<file path="config.mk">
export PLATFORM = ihp-sg13g2
export DESIGN_NAME = spike_rate_encoder
export DESIGN_NICKNAME = d
export VERILOG_FILES = /design/src/rtl/spike_rate_encoder.sv
export SDC_FILE = /design/constraint.sdc
export NUM_CORES = 1
export LEC_CHECK = 0
export BUFFER_PORTS_ARGS = -buffer_cell sg13g2_buf_2
export CORE_ASPECT_RATIO = 0.75
export CORE_MARGIN = 35
export CORE_UTILIZATION = 45
export CTS_CLUSTER_DIAMETER = 200
export DETAILED_ROUTE_END_ITERATION = 7
export GPL_ROUTABILITY_DRIVEN = 0
export GPL_TIMING_DRIVEN = 0
export SKIP_CTS_REPAIR_TIMING = 1
export SLEW_MARGIN = 20
export SYNTH_ARGS = -nofsm -noshare
export SYNTH_HDL_FRONTEND = slang
export SYNTH_SLANG_ARGS = --single-unit
</file>
<file path="constraint.sdc">
create_clock -name clk -period 1.3 [get_ports clk]
set_clock_uncertainty 0.2 [all_clocks]
set_input_delay 0.39 -clock clk [delete_from_list [all_inputs] [get_ports clk]]
set_output_delay 0.39 -clock clk [all_outputs]
set_load 0.01 [all_outputs]
</file>
<file path="src/rtl/spike_rate_encoder.sv">
// rtl/spike_rate_encoder.sv - accumulate-and-carry rate encoder driving LIF neuron spike inputs
// Loaded intensities persist across runs; each run emits WINDOW registered spike vectors.
module spike_rate_encoder #(
  parameter int CHANNELS = 4,
  parameter int VALUE_W  = 4,
  parameter int WINDOW   = 16,
  localparam int CW = (CHANNELS > 1) ? $clog2(CHANNELS) : 1,
  localparam int SW = $clog2(WINDOW + 1)
) (
  input  logic                clk,
  input  logic                reset,
  input  logic                load_valid,
  output logic                load_ready,
  input  logic [CW-1:0]       load_chan,
  input  logic [VALUE_W-1:0]  load_value,
  input  logic                start,
  input  logic                pause,
  output logic [CHANNELS-1:0] spikes,
  output logic                spike_valid,
  output logic                busy,
  output logic                done,
  output logic [SW-1:0]       step_count
);

  typedef enum logic [1:0] {S_IDLE, S_RUN, S_DONE} state_e;

  localparam logic [SW-1:0] LAST_STEP = SW'(WINDOW - 1);

  state_e              state_q, state_d;
  logic [VALUE_W-1:0]  value_q [CHANNELS];
  logic [VALUE_W-1:0]  value_d [CHANNELS];
  logic [VALUE_W-1:0]  acc_q   [CHANNELS];
  logic [VALUE_W-1:0]  acc_d   [CHANNELS];
  logic [VALUE_W:0]    sum     [CHANNELS];
  logic [CHANNELS-1:0] spikes_q, spikes_d;
  logic                valid_q, valid_d;
  logic                done_q, done_d;
  logic                busy_q, busy_d;
  logic                ready_q, ready_d;
  logic [SW-1:0]       step_q, step_d;
  logic                load_fire;

  assign load_fire = load_valid && ready_q && (int'(load_chan) < CHANNELS);

  always_comb begin
    for (int c = 0; c < CHANNELS; c++) begin
      sum[c] = {1'b0, acc_q[c]} + {1'b0, value_q[c]};
    end
  end

  always_comb begin
    state_d  = state_q;
    value_d  = value_q;
    acc_d    = acc_q;
    spikes_d = '0;
    valid_d  = 1'b0;
    done_d   = 1'b0;
    step_d   = step_q;

    if (load_fire) begin
      value_d[load_chan] = load_value;
    end

    case (state_q)
      S_IDLE: begin
        if (start) begin
          state_d = S_RUN;
          step_d  = '0;
          for (int c = 0; c < CHANNELS; c++) begin
            acc_d[c] = '0;
          end
        end
      end
      S_RUN: begin
        if (!pause) begin
          // The carry out of each accumulator is that channel's spike for this step.
          for (int c = 0; c < CHANNELS; c++) begin
            spikes_d[c] = sum[c][VALUE_W];
            acc_d[c]    = sum[c][VALUE_W-1:0];
          end
          valid_d = 1'b1;
          step_d  = step_q + SW'(1);
          if (step_q == LAST_STEP) begin
            state_d = S_DONE;
          end
        end
      end
      S_DONE: begin
        done_d  = 1'b1;
        state_d = S_IDLE;
      end
      default: state_d = S_IDLE;
    endcase

    // Ready stays low through the cycle that shows the done pulse.
    ready_d = (state_d == S_IDLE) && (state_q != S_DONE);
    busy_d  = !ready_d;
  end

  always_ff @(posedge clk) begin
    if (reset) begin
      state_q  <= S_IDLE;
      spikes_q <= '0;
      valid_q  <= 1'b0;
      done_q   <= 1'b0;
      busy_q   <= 1'b0;
      ready_q  <= 1'b1;
      step_q   <= '0;
      for (int c = 0; c < CHANNELS; c++) begin
        value_q[c] <= '0;
        acc_q[c]   <= '0;
      end
    end else begin
      state_q  <= state_d;
      spikes_q <= spikes_d;
      valid_q  <= valid_d;
      done_q   <= done_d;
      busy_q   <= busy_d;
      ready_q  <= ready_d;
      step_q   <= step_d;
      for (int c = 0; c < CHANNELS; c++) begin
        value_q[c] <= value_d[c];
        acc_q[c]   <= acc_d[c];
      end
    end
  end

  assign load_ready  = ready_q;
  assign spikes      = spikes_q;
  assign spike_valid = valid_q;
  assign busy        = busy_q;
  assign done        = done_q;
  assign step_count  = step_q;

endmodule

</file>
==> results of run 1 <==
metrics by stage:
step | setup slack (ns) | area [um^2] | cells | power [W]
after floorplan | 0.0000874 | 5050 | 347 | 0.00214
after global placement | -0.280 | 5250 | 369 | 0.00220
after detailed placement | -0.513 | 5330 | 381 | 0.00221
after CTS | -0.262 | 5470 | 391 | 0.00277
after global routing | -0.00361 | 5690 | 398 | 0.00287
final | 0.0192 | 5690 | 398 | 0.00279
flip-flops by register name, summed over array words and instances (netlist names):
name         flops
busy             1
acc_q           16
done             1
load_ready       1
step_count       5
spikes           4
state_q          2
spike_valid      1
value_q         16
layout by cell type (no fill, tap or decap), drive strengths merged:
cell,netlist,layout
buf,15,65
tiehi,1,47
dfrbpq,47,47
nand2,35,35
a21oi,35,35
o21ai,24,24
nor2,21,21
inv,13,14
nor2b,11,11
a22oi,11,11
nor4,11,11
a21o,10,10
nand2b,9,9
nand3b,9,9
nand3,7,7
or2,5,5
mux2,5,5
xnor2,5,5
and2,5,5
nand4,5,5
or4,5,5
nor3,5,5
or3,4,4
and3,2,2
xor2,1,1
cells in the mapped netlist:
master | number | area, um^2
and3_1 | 2 | 25.4
buf_4 | 3 | 43.5
nor3_1 | 4 | 36.3
or4_1 | 5 | 72.6
nor3_2 | 1 | 16.3
xnor2_1 | 5 | 72.6
or3_1 | 4 | 50.8
nand3_1 | 7 | 63.5
nand4_1 | 5 | 54.4
nor2b_1 | 11 | 99.8
dfrbpq_1 | 47 | 2300
mux2_1 | 5 | 90.7
buf_1 | 7 | 50.8
inv_1 | 13 | 70.8
and2_1 | 5 | 45.4
xor2_1 | 1 | 14.5
nand2b_1 | 9 | 81.6
nand3b_1 | 9 | 114
o21ai_1 | 24 | 218
or2_1 | 5 | 45.4
a21o_1 | 10 | 127
buf_2 | 5 | 45.4
nor2_1 | 21 | 152
tiehi | 1 | 7.26
a22oi_1 | 11 | 119
nand2_1 | 35 | 254
nor4_1 | 11 | 120
a21oi_1 | 35 | 318
cell type report:
cell class	count	area, um^2	area share [%]
plain buffers	15	169	2.96
clock buffers	9	131	2.30
clock inverters	1	5.44	0.0956
inverters	13	70.8	1.24
multi-input cells	225	2250	39.5
flip-flops and latches	47	2310	40.5
tie cells	47	341	5.99
repair buffers	41	419	7.36
metal layers:
layer | share of wire (%) | up-vias | global-route usage (%)
Metal5 | 0.073 | - | 0
Metal4 | 1.5 | 2 | 0
Metal3 | 51 | 51 | 8.13
Metal2 | 48 | 1064 | 8.83
Metal1 | - | 1245 | -
worst max-delay path, delay by kind of cell:
family          cells  cell delay, ns
buf+inv             6            0.77
compound gates      1            0.04
path summary, 6_finish.rpt:
path | cells after the start | slack [ns] | start | end
worst min register to register | 1 | 0.12 | step_count[4] | state_q[1]
worst max register to register | 8 | 0.05 | state_q[0] | acc_q[15]
worst max-delay path | 7 | 0.02 | reset | acc_q[9]
worst min-delay path | 1 | 0.12 | step_count[4] | state_q[1]
kinds of logic (layout without fill, tap and decap cells):
family                    Yosys count  in the layout
buffers and inverters              28             79
xor gates and xnor gates            6              6
other                               1             47
muxes                               5              5
AOI/OAI and AO/OA                  80             80
DFF                                47             47
and+or+nand+nor                   134            134
power groups by stage:
stage | Clock (W) | Combinational (W) | Sequential, W
floorplan | 0 | 0.000119 | 0.00202
global placement | 0 | 0.000180 | 0.00202
detailed placement | 0 | 0.000195 | 0.00202
CTS | 0.000585 | 0.000196 | 0.00199
global route | 0.000630 | 0.000251 | 0.00199
finish | 0.000568 | 0.000228 | 0.00199
==> impl_metrics.py, run 1 <==
metrics = {
    "detailed_routing": {
        "drt_iter0_drc": 116,
        "routedLengthmetal2_um": 4600,
        "dr_wl_metal3_um": 4860,
        "avgViaCountPerCell": 5.93,
        "dr.pass1.iters": 4,
        "postRouteAntennaNets": 0,
        "wl_um": 9600,
        "vias": 2362,
        "wire_per_inst_um": 24.1,
        "routed-wl-metal4_um": 141,
        "post-route-drc-count": 0,
    },
    "critical_path": {
        "crit_chain": "buf_1 > buf_4 > buf_2 > buf_4 > buf_1 > buf_4 > a21oi_1",
        "crit_required_ns": 1.21,
        "critPathMaxFanout": 8,
        "path_common_cell": "buf_4",
        "cp_data_arrival_time_ns": 1.19,
        "critPathMaxStageDelay_ns": 0.15,
        "critPathSlowestCell": "buf_4",
        "start_kind": "input port",
        "crit_type": "input port to flip-flop",
        "cp-end-kind": "flip-flop",
    },
    "synth": {
        "synth_compound_area_share_pct": 16.6,
        "synth_comb_area_leader": "simple AND/OR/NAND/NOR gates",
        "synth-seq-cells": 47,
        "yosys.area_share.simple_pct": 26.1,
        "synthMuxAreaShare_pct": 1.93,
        "syn_area_mm2": 0.00471,
        "synth_cells": 301,
        "ys.warnings.count": 1,
        "synthXorXnorAreaFrac_pct": 1.85,
        "ys_seq_area_share_pct": 48.9,
        "synth.distinct_cells": 28,
        "avgSynthCellArea_um2": 15.7,
    },
    "sta": {
        "tightest_slew_ns": 0.292,
        "finalCriticalPeriod_ns": 1.28,
        "maxSlewHeadroom_pct": 88.3,
        "drv_fanout": 0,
        "slew_violations": 0,
        "whs_ns": 0.119,
        "fin_setup_tns_ns": 0,
        "fmax_ghz": 0.781,
        "hold_viol": 0,
        "setup_viol": 0,
        "fin_crit_sh_pct": 98.5,
    },
    "global_routing": {
        "first_global_vias": 2281,
        "antenna_found_initial": 0,
        "grt_pass1_wl_um": 14600,
        "grt_overflow": 0,
        "grt_max_degree": 9,
        "grt_usage_pct": 4.23,
    },
    "power_and_ir_drop": {
        "power.internal_w": 0.00233,
        "p_sw_share_pct": 16.5,
        "leakage_nw": 281,
        "p_switching_w": 0.000461,
        "comb_power_share_pct": 8.2,
        "p_seq_share_pct": 71.5,
        "ir_drop_mv": 5.85,
        "powerDensity_mw_per_mm2": 490,
        "clkPwrFrac_pct": 20.4,
    },
    "floorplanning": {
        "fp.dieW_um": 188,
        "ios": 24,
        "die_h_um": 159,
        "die-area_mm2": 0.0298,
        "core_mm2": 0.00982,
        "taps": 0,
        "std_cell_rows": 22,
        "start_util_pct": 48.0,
    },
    "clocking": {
        "cts.sinks": 47,
        "cts_tree": "done",
        "ctsHtreeMaxLevel": 3,
        "ctsRootBufferMaster": "buf_4",
        "clock_latency_ns": 0.23,
        "cts_buffers": 9,
        "clk_pin_slew_ns": 0.04,
        "cts_max_path_buffers": 2,
    },
    "layout": {
        "nFillCells": 546,
        "nNetsFinal": 410,
        "syn_to_final_growth_pct": 20.8,
        "drive_gt1_share_pct": 15.3,
        "antenna_cells": 0,
        "fin_util_pct": 58.0,
    },
    "job": {
        "drv_cap": 0,
    },
    "status": {
        "status": "finished clean",
    },
    "placement": {
        "numPortBuffers": 22,
        "dp_hpwl_um": 7400,
    },
    "worst_hold_path": {
        "hp-class": "flip-flop to flip-flop",
    },
}
Power figures use the tool's default switching activity.
==> run 2, diff against run 1 <==
--- a/config.mk
+++ b/config.mk
@@ -5,6 +5,7 @@
 export SDC_FILE = /design/constraint.sdc
 export NUM_CORES = 1
 export LEC_CHECK = 0
+export ABC_AREA = 1
 export BUFFER_PORTS_ARGS = -buffer_cell sg13g2_buf_2
 export CORE_ASPECT_RATIO = 0.75
 export CORE_MARGIN = 35
==> impl_metrics.py, run 2 <==
metrics = {
    "synth": {
        "synth_top_area_cell": "dfrbpq_1",
        "synth_cells": 267,
        "ys_top_cells_by_count": "dfrbpq_1, nand2_1, a21oi_1, o21ai_1, inv_1",
        "synth_top_area_share_pct": 53.6,
        "synth-seq-cells": 47,
        "synthTopCellsByArea": "dfrbpq_1, a21oi_1, nand2_1",
        "ys_seq_area_share_pct": 53.6,
        "ys.warnings.count": 1,
        "synthMuxAreaShare_pct": 0,
        "synth.distinct_cells": 22,
        "synthXorXnorAreaFrac_pct": 2.70,
        "synth_comb_area_leader": "compound AO/OA/AOI/OAI gates",
        "yosys.area_share.simple_pct": 17.6,
        "syn_area_mm2": 0.00429,
        "synth.most_common_cell": "dfrbpq_1",
        "synth_compound_area_share_pct": 19.6,
        "synthFlopType": "dfrbpq_1",
        "avgSynthCellArea_um2": 16.1,
    },
    "clocking": {
        "ctsHtreeMaxLevel": 3,
        "cts_max_path_buffers": 2,
        "cts_tree": "done",
        "clk_pin_slew_ns": 0.05,
        "cts_buffers": 9,
        "clock_latency_ns": 0.23,
        "ctsRootBufferMaster": "buf_4",
        "cts.sinks": 47,
    },
    "sta": {
        "hold_viol": 0,
        "fmax_ghz": 0.686,
        "slew_violations": 0,
        "drv_fanout": 0,
        "setup_viol": 24,
        "maxSlewHeadroom_pct": 88.0,
        "finalCriticalPeriod_ns": 1.46,
        "fin_setup_tns_ns": -2.77,
        "grt_setup_unrepaired": "true",
        "fin_crit_sh_pct": 112,
        "tightest_slew_ns": 0.300,
        "setup_slack_ns": -0.157,
    },
    "layout": {
        "antenna_cells": 0,
        "final_common_cell": "tiehi",
        "nFillCells": 490,
        "layout_common_cells": "tiehi, dfrbpq_1, nand2_1",
        "drive_gt1_share_pct": 20.4,
        "syn_to_final_growth_pct": 25.5,
        "final_cells": 377,
        "nNetsFinal": 389,
    },
    "detailed_routing": {
        "post-route-drc-count": 0,
        "dr_wl_metal3_um": 3440,
        "drt_iter0_drc": 103,
        "vias": 1931,
        "dr.pass1.iters": 4,
        "routedLengthmetal2_um": 4240,
        "wl_um": 7740,
        "postRouteAntennaNets": 0,
        "routed-wl-metal4_um": 64,
        "wire_per_inst_um": 20.5,
        "avgViaCountPerCell": 5.12,
    },
    "power_and_ir_drop": {
        "p_sw_share_pct": 16.7,
        "clkPwrFrac_pct": 19.8,
        "totalPowerFinal_w": 0.00286,
        "power.internal_w": 0.00238,
        "comb_power_share_pct": 9.5,
        "powerDensity_mw_per_mm2": 530,
        "ir_drop_mv": 5.91,
        "leakage_nw": 246,
        "p_seq_share_pct": 70.6,
        "p_switching_w": 0.000477,
    },
    "placement": {
        "dp_hpwl_um": 5990,
        "numPortBuffers": 23,
        "dpl.cell_count": 345,
    },
    "floorplanning": {
        "ios": 24,
        "fp.dieW_um": 183,
        "die-area_mm2": 0.0283,
        "taps": 0,
        "core_mm2": 0.00892,
        "std_cell_rows": 21,
        "start_util_pct": 48.2,
        "die_h_um": 155,
    },
    "global_routing": {
        "grt_max_degree": 9,
        "first_global_vias": 1933,
        "grt_pass1_wl_um": 11900,
        "antenna_found_initial": 0,
        "grt_overflow": 0,
        "grt_usage_pct": 3.69,
    },
    "critical_path": {
        "cp-end-kind": "flip-flop",
        "crit_type": "flip-flop to flip-flop",
        "critPathMaxFanout": 8,
        "crit_required_ns": 1.20,
        "cp_data_arrival_time_ns": 1.36,
        "start_kind": "flip-flop",
    },
    "status": {
        "status": "complete, but fails checks",
        "failed_checks": "setup timing",
    },
    "job": {
        "drv_cap": 0,
    },
    "worst_hold_path": {
        "hp-class": "flip-flop to flip-flop",
    },
}
-- run 2: changes by cell type in the layout (fill, tap and decap cells not counted), moves of 8 or more --
cell / change
a21oi_2: +11
a22oi_1: -11
inv_1: +14
buf_1: +11
nor4_1: -8
nor2_1: -12
nand2_2: +13
nor2b_1: -9
nand3b_1: -8
buf_4: -11
-- run 2: metrics by stage --
stage                     setup WS, ns  hold WS [ns]  instance area, um^2  util, %
final                           -0.157        0.0960                 5390     60.4
after global routing            -0.249        0.0924                 5390     60.4
after CTS                        -1.09        0.0920                 5040     56.5
after detailed placement         -1.08        0.0841                 4900     55.0
after global placement          -0.324        0.0797                 4840     54.3
after floorplan                 0.0346        0.0693                 4630        -
-- run 2: final cells by class --
class	count	area, um^2	share of cell area [%]
clock buffers	9	131	2.42
plain buffers	5	76.2	1.41
tie cells	47	341	6.33
repair buffers	54	582	10.8
inverters	31	212	3.94
multi-input cells	183	1740	32.2
flip-flops and latches	47	2300	42.8
clock inverters	1	5.44	0.101
-- run 2: critical path, cell delays in order, from the launching register on --
cell and delay (ns):
dfrbpq_2 0.20, inv_4 0.03, nor2_2 0.09, buf_8 0.10
inv_8 0.02, nor2_2 0.09, buf_8 0.11, inv_8 0.03
nand2_2 0.04, buf_8 0.10, inv_8 0.03, buf_16 0.07
buf_16 0.07, buf_16 0.08, nand2_2 0.03, a21oi_2 0.05
-- run 2: metal layers --
layer / vias to the layer above / track usage [%] / share of wire, %
Metal1: 1093 / - / -
Metal2: 824 / 8.65 / 55
Metal3: 14 / 6.33 / 44
Metal4: 0 / 0 / 0.83
Metal5: - / 0 / 0
-- run 2: power by group through the flow --
stage / Combinational [W] / Clock, W / Sequential (W)
detailed placement: 0.000203 / 0 / 0.00204
floorplan: 0.000131 / 0 / 0.00204
global route: 0.000300 / 0.000627 / 0.00202
CTS: 0.000203 / 0.000590 / 0.00202
finish: 0.000272 / 0.000567 / 0.00202
global placement: 0.000189 / 0 / 0.00204
-- run 2: worst paths after layout --
kind / depth (start not counted) / startpoint / to / slack [ns]
setup / recovery: 15 / state_q[0] / acc_q[9] / -0.16
hold / removal: 2 / acc_q[12] / acc_q[12] / 0.1
setup reg to reg: 15 / state_q[0] / acc_q[9] / -0.16
hold reg to reg: 2 / acc_q[12] / acc_q[12] / 0.1
-- run 2: logic make-up after synthesis --
kind of cell | after synthesis
xor+xnor | 8
other cells | 1
simple gates | 90
compound gates | 85
flops | 47
buf+inv | 36
==> run 3, diff against run 2 <==
--- a/config.mk
+++ b/config.mk
@@ -14,6 +14,7 @@
 export DETAILED_ROUTE_END_ITERATION = 7
 export GPL_ROUTABILITY_DRIVEN = 0
 export GPL_TIMING_DRIVEN = 0
+export SETUP_SLACK_MARGIN = 0.2
 export SKIP_CTS_REPAIR_TIMING = 1
 export SLEW_MARGIN = 20
 export SYNTH_ARGS = -nofsm -noshare
==> impl_metrics.py, run 3 (synthesis gave the netlist of run 2 again) <==
metrics = {
    "global_routing": {
        "grt_overflow": 0,
        "grt_pass1_wl_um": 12000,
        "first_global_vias": 1890,
        "grt_max_degree": 9,
        "antenna_found_initial": 0,
        "grt_usage_pct": 3.83,
    },
    "sta": {
        "maxSlewHeadroom_pct": 89.0,
        "hold_viol": 0,
        "slew_violations": 0,
        "fin_crit_sh_pct": 113,
        "finalCriticalPeriod_ns": 1.47,
        "grt_setup_unrepaired": "true",
        "fmax_ghz": 0.682,
        "drv_fanout": 0,
        "setup_slack_ns": -0.166,
        "tightest_slew_ns": 0.277,
        "whs_ns": 0.0960,
        "setup_viol": 20,
        "fin_setup_tns_ns": -2.56,
    },
    "placement": {
        "dp_hpwl_um": 6150,
        "dpl.cell_count": 345,
        "numPortBuffers": 23,
    },
    "floorplanning": {
        "std_cell_rows": 21,
        "fp.dieW_um": 183,
        "die_h_um": 155,
        "start_util_pct": 48.2,
        "core_mm2": 0.00892,
        "ios": 24,
        "taps": 0,
        "die-area_mm2": 0.0283,
    },
    "detailed_routing": {
        "wire_per_inst_um": 21.8,
        "post-route-drc-count": 0,
        "dr_wl_metal3_um": 3360,
        "dr.pass1.iters": 4,
        "postRouteAntennaNets": 0,
        "drt_iter0_drc": 105,
        "wl_um": 8480,
        "avgViaCountPerCell": 5.07,
        "routed-wl-metal4_um": 152,
        "routedLengthmetal2_um": 4970,
        "vias": 1974,
    },
    "critical_path": {
        "start_kind": "flip-flop",
        "crit_type": "flip-flop to flip-flop",
        "cp_data_arrival_time_ns": 1.37,
        "critPathMaxFanout": 8,
        "cp-end-kind": "flip-flop",
        "crit_required_ns": 1.21,
        "startpoint": "state_q[0]",
        "rr_startpoint": "state_q[0]",
    },
    "layout": {
        "syn_to_final_growth_pct": 32.3,
        "final_cells": 389,
        "layout_common_cells": "tiehi, dfrbpq_1, nand2_1",
        "final_common_cell": "tiehi",
        "antenna_cells": 0,
        "nNetsFinal": 395,
        "nFillCells": 460,
        "drive_gt1_share_pct": 26.2,
    },
    "clocking": {
        "ctsHtreeMaxLevel": 3,
        "clk_pin_slew_ns": 0.05,
        "cts_max_path_buffers": 2,
        "ctsRootBufferMaster": "buf_4",
        "cts.sinks": 47,
        "clock_latency_ns": 0.24,
        "cts_tree": "done",
        "cts_buffers": 9,
    },
    "status": {
        "failed_checks": "setup timing",
        "status": "complete, but fails checks",
    },
    "power_and_ir_drop": {
        "powerDensity_mw_per_mm2": 524,
        "ir_drop_mv": 7.31,
        "leakage_nw": 236,
        "totalPowerFinal_w": 0.00297,
    },
    "worst_hold_path": {
        "min_from": "acc_q[4]",
        "hp-class": "flip-flop to flip-flop",
    },
    "job": {
        "drv_cap": 0,
    },
}
## run 3: report_power, final
| group | switching, W | internal, W |
|---|---|---|
| Sequential | 0.0000202 | 0.00200 |
| Clock | 0.000340 | 0.000309 |
| Combinational | 0.000164 | 0.000141 |
| Total | 0.000524 | 0.00245 |
## run 3: through the flow
| stage | utilization [%] | cell area [um^2] | worst slack (ns) |
|---|---|---|---|
| after floorplan | - | 4660 | 0.0438 |
| after global placement | 54.7 | 4870 | -0.324 |
| after detailed placement | 55.4 | 4940 | -1.09 |
| after CTS | 57.4 | 5120 | -1.10 |
| after global routing | 63.7 | 5680 | -0.241 |
| final | 63.7 | 5680 | -0.166 |
## run 3: final timing paths
| kind | slack, ns | cells past startpoint | to |
|---|---|---|---|
| max | -0.17 | 15 | acc_q[14] |
| min | 0.1 | 2 | acc_q[4] |
| max reg2reg | -0.17 | 15 | acc_q[14] |
| min reg2reg | 0.1 | 2 | acc_q[4] |
## run 3: metal layers
metal   up-vias  share of wire, %  track usage (%)
Metal1     1115                 -                -
Metal2      836                59             9.45
Metal3       23                40             6.19
Metal4        0               1.8                0
Metal5        -                 0                0
## run 3: critical path, cell delays in order, from the launching register on
cell and delay, ns:
dfrbpq_2 0.20, inv_4 0.03, nor2_2 0.09, buf_8 0.11, inv_8 0.02, nor2_2 0.09
buf_8 0.11, inv_8 0.03, nand2_2 0.04, buf_8 0.09, inv_8 0.03, buf_16 0.07
buf_16 0.07, buf_16 0.08, nand2_2 0.04, a21oi_2 0.05
## run 3: area by class of cell
cell class,instances,area (um^2),share of cell area (%)
flip-flops and latches,47,2310,40.7
repair buffers,60,720,12.7
multi-input cells,183,1810,31.9
inverters,31,216,3.80
clock buffers,15,174,3.07
tie cells,47,341,6.00
clock inverters,1,5.44,0.0958
plain buffers,5,98.0,1.72
